==> src/rtl/alu_pkg.sv <==
// Shared definitions for the ALU command controller:
// opcode encoding, FSM state encoding, datapath widths.
package alu_pkg;

    localparam int DATA_W = 8;
    localparam int RES_W  = 13;

    // Opcodes (same encoding as the ALU sel input)
    localparam logic [3:0] OP_ADD  = 4'h0;
    localparam logic [3:0] OP_SUB  = 4'h1;
    localparam logic [3:0] OP_MUL  = 4'h2;
    localparam logic [3:0] OP_DIV  = 4'h3;
    localparam logic [3:0] OP_MOD  = 4'h4;
    localparam logic [3:0] OP_AND  = 4'h5;
    localparam logic [3:0] OP_OR   = 4'h6;
    localparam logic [3:0] OP_XOR  = 4'h7;
    localparam logic [3:0] OP_NAND = 4'h8;
    localparam logic [3:0] OP_NOR  = 4'h9;
    localparam logic [3:0] OP_XNOR = 4'hA;
    localparam logic [3:0] OP_SHL  = 4'hB;
    localparam logic [3:0] OP_SHR  = 4'hC;
    localparam logic [3:0] OP_NOT  = 4'hD;
    localparam logic [3:0] OP_INC  = 4'hE;
    localparam logic [3:0] OP_DEC  = 4'hF;

    // Controller FSM states
    localparam logic [1:0] ST_IDLE = 2'd0;
    localparam logic [1:0] ST_EXEC = 2'd1;
    localparam logic [1:0] ST_RESP = 2'd2;

    function automatic logic is_div_op(input logic [3:0] op);
        return (op == OP_DIV) || (op == OP_MOD);
    endfunction

endpackage

==> src/rtl/alu_cmd_resp_reg.sv <==
// Response register: captures result/err on cap_i, registers zero/ovf flags.
// Ports: clk_i, rst_i, cap_i, data_i, err_i -> data_o, zero_o, ovf_o, err_o.
module alu_cmd_resp_reg
    import alu_pkg::*;
(
    input  logic             clk_i,
    input  logic             rst_i,
    input  logic             cap_i,
    input  logic [RES_W-1:0] data_i,
    input  logic             err_i,
    output logic [RES_W-1:0] data_o,
    output logic             zero_o,
    output logic             ovf_o,
    output logic             err_o
);

    logic [RES_W-1:0] data_q;
    logic             zero_q;
    logic             ovf_q;
    logic             err_q;

    // Flags are registered alongside the data so they read 0 out of reset
    always_ff @(posedge clk_i or posedge rst_i) begin
        if (rst_i) begin
            data_q <= '0;
            zero_q <= 1'b0;
            ovf_q  <= 1'b0;
            err_q  <= 1'b0;
        end else if (cap_i) begin
            data_q <= data_i;
            zero_q <= (data_i == '0);
            ovf_q  <= |data_i[RES_W-1:DATA_W];
            err_q  <= err_i;
        end
    end

    assign data_o = data_q;
    assign zero_o = zero_q;
    assign ovf_o  = ovf_q;
    assign err_o  = err_q;

endmodule

==> src/rtl/alu_cmd_ctrl.sv <==
// Command-side controller for an 8-bit ALU: accumulator, registered ALU drive,
// settle wait, result capture. Ports: cmd_* in (valid/ready), res_* out
// (valid/ready), acc, alu_a/alu_b/alu_sel to the ALU, alu_result from it.
module alu_cmd_ctrl
    import alu_pkg::*;
#(
    parameter int EXEC_CYCLES = 1,
    parameter int ACC_WB      = 1
) (
    input  logic              clk,
    input  logic              rst,
    input  logic              cmd_valid,
    output logic              cmd_ready,
    input  logic              cmd_load,
    input  logic [3:0]        cmd_op,
    input  logic [DATA_W-1:0] cmd_data,
    output logic              res_valid,
    input  logic              res_ready,
    output logic [RES_W-1:0]  res_data,
    output logic              res_zero,
    output logic              res_ovf,
    output logic              res_err,
    output logic [DATA_W-1:0] acc,
    output logic [DATA_W-1:0] alu_a,
    output logic [DATA_W-1:0] alu_b,
    output logic [3:0]        alu_sel,
    input  logic [RES_W-1:0]  alu_result
);

    localparam int CNT_W = (EXEC_CYCLES > 1) ? $clog2(EXEC_CYCLES) : 1;

    logic [1:0]        state_q, state_d;
    logic [DATA_W-1:0] acc_q, acc_d;
    logic [DATA_W-1:0] a_q, a_d;
    logic [DATA_W-1:0] b_q, b_d;
    logic [3:0]        sel_q, sel_d;
    logic [CNT_W-1:0]  cnt_q, cnt_d;

    logic              cap;
    logic [RES_W-1:0]  cap_data;
    logic              cap_err;

    always_comb begin
        state_d  = state_q;
        acc_d    = acc_q;
        a_d      = a_q;
        b_d      = b_q;
        sel_d    = sel_q;
        cnt_d    = cnt_q;
        cap      = 1'b0;
        cap_data = '0;
        cap_err  = 1'b0;
        case (state_q)
            ST_IDLE: begin
                if (cmd_valid) begin
                    if (cmd_load) begin
                        acc_d    = cmd_data;
                        cap      = 1'b1;
                        cap_data = {{(RES_W-DATA_W){1'b0}}, cmd_data};
                        state_d  = ST_RESP;
                    end else if (is_div_op(cmd_op) && cmd_data == '0) begin
                        // Divide by zero never reaches the ALU
                        cap      = 1'b1;
                        cap_err  = 1'b1;
                        state_d  = ST_RESP;
                    end else begin
                        a_d      = acc_q;
                        b_d      = cmd_data;
                        sel_d    = cmd_op;
                        cnt_d    = CNT_W'(EXEC_CYCLES - 1);
                        state_d  = ST_EXEC;
                    end
                end
            end
            ST_EXEC: begin
                if (cnt_q == '0) begin
                    cap      = 1'b1;
                    cap_data = alu_result;
                    if (ACC_WB != 0) acc_d = alu_result[DATA_W-1:0];
                    state_d  = ST_RESP;
                end else begin
                    cnt_d = cnt_q - 1'b1;
                end
            end
            ST_RESP: begin
                if (res_ready) state_d = ST_IDLE;
            end
            default: state_d = ST_IDLE;
        endcase
    end

    always_ff @(posedge clk or posedge rst) begin
        if (rst) begin
            state_q <= ST_IDLE;
            acc_q   <= '0;
            a_q     <= '0;
            b_q     <= '0;
            sel_q   <= '0;
            cnt_q   <= '0;
        end else begin
            state_q <= state_d;
            acc_q   <= acc_d;
            a_q     <= a_d;
            b_q     <= b_d;
            sel_q   <= sel_d;
            cnt_q   <= cnt_d;
        end
    end

    alu_cmd_resp_reg u_resp (
        .clk_i  (clk),
        .rst_i  (rst),
        .cap_i  (cap),
        .data_i (cap_data),
        .err_i  (cap_err),
        .data_o (res_data),
        .zero_o (res_zero),
        .ovf_o  (res_ovf),
        .err_o  (res_err)
    );

    // Reset forces IDLE, so gate ready with rst to keep it low during reset
    assign cmd_ready = (state_q == ST_IDLE) && !rst;
    assign res_valid = (state_q == ST_RESP);
    assign acc       = acc_q;
    assign alu_a     = a_q;
    assign alu_b     = b_q;
    assign alu_sel   = sel_q;

endmodule

==> config.mk <==
export PLATFORM = asap7
export DESIGN_NAME = alu_cmd_ctrl
export DESIGN_NICKNAME = d
export VERILOG_FILES = /design/src/rtl/alu_pkg.sv /design/src/rtl/alu_cmd_resp_reg.sv /design/src/rtl/alu_cmd_ctrl.sv
export SDC_FILE = /design/constraint.sdc
export NUM_CORES = 1
export LEC_CHECK = 0
export ABC_AREA = 1
export BUFFER_PORTS_ARGS = -buffer_cell BUFx2_ASAP7_75t_R
export CELL_PAD_IN_SITES_DETAIL_PLACEMENT = 0
export CELL_PAD_IN_SITES_GLOBAL_PLACEMENT = 2
export CORE_MARGIN = 3
export CORE_UTILIZATION = 38
export CORNER = TC
export CTS_BUF_LIST = BUFx2_ASAP7_75t_R BUFx4_ASAP7_75t_R BUFx8_ASAP7_75t_R
export CTS_CLUSTER_DIAMETER = 40
export DETAILED_ROUTE_END_ITERATION = 7
export PLACE_DENSITY = 0.95
export SLEW_MARGIN = 20
export SYNTH_ARGS = -nofsm -noshare
export SYNTH_HDL_FRONTEND = slang
export SYNTH_SLANG_ARGS = --single-unit
export TNS_END_PERCENT = 30
==> constraint.sdc <==
# times in ps, capacitances in fF
create_clock -name clk -period 850 [get_ports clk]
set_clock_uncertainty 5 [all_clocks]
set_input_delay 127.5 -clock clk [delete_from_list [all_inputs] [get_ports clk]]
set_output_delay 127.5 -clock clk [all_outputs]
set_load 10 [all_outputs]
==> summary.txt <==
Outcome
  – Outcome: finished clean

STA
  – Worst-Margin Slew: 235 ps
  – Max-slew violations: 0
  – Fmax: 2140 MHz
  – Fin crit period: 468 ps
  – Fraction of the cycle the final worst path needs: 0.551
  – Final setup viols: 0
  – Max-slew headroom: 0.267
  – Setup TNS: 0 ps
  – Final Hold Violating Endpoints: 0
  – RSZ-0062 raised after global routing: false

Logic synthesis
  – Most frequent cells after synthesis: INVx1 (57), DFFASRHQNx1 (46), OAI21x1 (38)
  – Seq/Total Area, Yosys: 0.500
  – Synth Instances: 242
  – Synth Flop Type: DFFASRHQNx1
  – Post-synth ARST share: 1.00
  – Mean Syn Cell Area: 0.144 um2
  – Synthesis warning total: 1
  – Synth cell types: 23
  – Largest area contributor in the netlist: DFFASRHQNx1
  – Synth area leaders: DFFASRHQNx1 (50%), OAI21x1 (13%), INVx1 (7.2%)
  – Count leader, synth: INVx1
  – Mapped Area: 34.8 um2
  – Synth top area share: 0.500
  – Seq cells post-synth: 46

Power
  – Leakage power: 26.9 nW
  – Power Dens Cells: 7140 nW/um2
  – Share of total power in combinational logic: 0.564
  – Clock power share: 0.092
  – Switch Pwr: 0.000172 W
  – Switching Share: 0.548
  – Peak VDD IR: 1.75 mV
  – Internal power: 0.000142 W
  – Flop pwr share: 0.344
  – Power, Total: 0.000314 W

Final layout
  – ANT cells: 0
  – Nets: 392
  – Ratio of cells with drive above 1 in the final layout: 0.264
  – Synth-to-Final Area Change: 26.4%
  – Core Util, Final: 0.505

Routing
  – Antenna-violating nets left: 0
  – Vias per cell: 5.45
  – Router iterations before antenna repair: 2
  – Starting DRC count in detailed routing: 6
  – Drt drc: 0
  – Routed WL per cell: 1.89 um
  – Final wirelength: 815 um
  – Via count: 2,348

Clocking
  – Inserted Clock Buffers: 5
  – Maximum root-to-sink buffer count: 2
  – Worst skew pair latency: 57 ps
  – Hold-fix buffers at CTS: 0
  – CTS tree: built
  – Clk sinks: 46
  – Post-cts resize count: 0
  – Post-CTS Setup Inserts: 0
  – CTS H-tree depth: 2
  – Clock slew at reported path FFs: 42 ps
  – Root buf cell: BUFx2

GRT
  – Largest net degree at the start of global routing: 48
  – First-pass GRT wire length: 1280 um
  – GR Util All Layers: 0.0415
  – Vias in the first global route: 2,328
  – GR Overflow Total: 0

Placement
  – Buffers on Ports: 75
  – Placer Congestion: 0.519
  – DP HPWL: 682 um

Setup path
  – Nature of the critical path endpoint: output pin
  – Required @ worst endpoint: 718 ps
  – Critical path launch point type: primary input
  – WP data arrival: 335 ps
  – CP Max Fanout: 47
  – CP Class: primary input to output pin

Die
  – Die ar.: 243 um2
  – Core Footprint: 87.2 um2
  – I/O pin cnt: 76
  – Cell row count: 34
  – DIE WIDTH: 15.6 um
  – Die height: 15.6 um
  – Starting Density: 0.399

Flow run
  – Max_cap viols: 0

Min path
  – Min-delay worst type: flip-flop to flip-flop
-- per-stage QoR --
step / hold slack, ps / area, um2 / instances / setup WS [ps]
CTS: 46.2 / 44.0 / 431 / 390
finish: 44.9 / 44.0 / 431 / 382
global placement: 50.2 / 43.4 / 423 / 393
floorplan: 49.0 / 36.8 / 287 / 352
detailed placement: 50.9 / 43.4 / 423 / 390
global route: 48.1 / 44.0 / 431 / 372
-- kinds of logic after synthesis --
logic type      after synthesis  share of synthesized area
buf+inv                      67                      0.102
simple gates                 66                      0.195
compound gates               62                      0.201
flops                        46                      0.500
other cells                   1                    0.00126
-- path summary, 6_finish.rpt --
kind | cells past startpoint | slack, ps | endpoint | startpoint
max in group asynchronous | 2 | 682 | alu_a[1] | rst
min | 1 | 45 | alu_a[6] | acc[6]
min in group asynchronous | 2 | 101 | alu_a[0] | rst
max | 4 | 382 | cmd_ready | rst
min reg2reg | 1 | 45 | alu_a[6] | acc[6]
max reg2reg | 5 | 455 | alu_b[5] | state_q[1]
-- power by group through the flow --
stage                     clock (W)  combinational (W)  sequential [W]
after global routing      0.0000317           0.000186        0.000110
after CTS                 0.0000299           0.000181        0.000108
final                     0.0000290           0.000177        0.000108
after detailed placement          0           0.000180        0.000111
after floorplan                   0           0.000146        0.000106
after global placement            0           0.000180        0.000110
-- sequential cells by signal (all words and copies together) (netlist names) --
| register | flops |
|---|---|
| alu_b | 8 |
| u_resp.ovf_o | 1 |
| u_resp.data_o | 13 |
| alu_a | 8 |
| alu_sel | 4 |
| acc | 8 |
| state_q | 2 |
| u_resp.zero_o | 1 |
| u_resp.err_o | 1 |
-- critical path, cell delays in order --
cell and delay, ps:
BUFx2 16, INVx2 77, AND3x1 51, BUFx2 39
-- layer usage --
layer  global-route usage  vias up  wire length (um)
M4                 0.0359       45               124
M7                      0        -                 0
M1                      -      924                 -
M6                      0        0                 0
M2                 0.0742     1250               268
M3                 0.0735      129               346
M5                 0.0227        0                76
-- final cells by class --
cell class,instances,area [um2]
fillers,546,43.2
flip-flops and latches,46,17.4
multi-input cells,128,13.8
repair buffers,75,5.47
inverters,60,2.73
tie cells,46,2.01
well taps,68,1.98
clock buffers,6,0.437
clock inverters,2,0.160
-- cells in the final DEF, fill, tap and decap left out --
| master | netlist | final |
|---|---|---|
| BUFx2 | 0 | 81 |
| NOR2x2 | 1 | 1 |
| NAND2x1 | 23 | 23 |
| OA21x2 | 1 | 1 |
| TIEHIx1 | 1 | 46 |
| NAND3x1 | 6 | 6 |
| DFFASRHQNx1 | 46 | 46 |
| NOR3x1 | 2 | 2 |
| INVx1 | 57 | 56 |
| AOI21x1 | 12 | 12 |
| AO21x1 | 9 | 9 |
| OAI22x1 | 2 | 2 |
| NOR2x1 | 26 | 26 |
| NAND2x2 | 3 | 3 |
| AND2x2 | 3 | 3 |
| NAND3x2 | 1 | 1 |
| AND3x1 | 1 | 1 |
| OAI21x1 | 38 | 38 |
| INVx2 | 1 | 2 |
| INVx3 | 1 | 2 |
| INVx4 | 1 | 2 |
No activity file was read; power rests on OpenSTA's default activity.
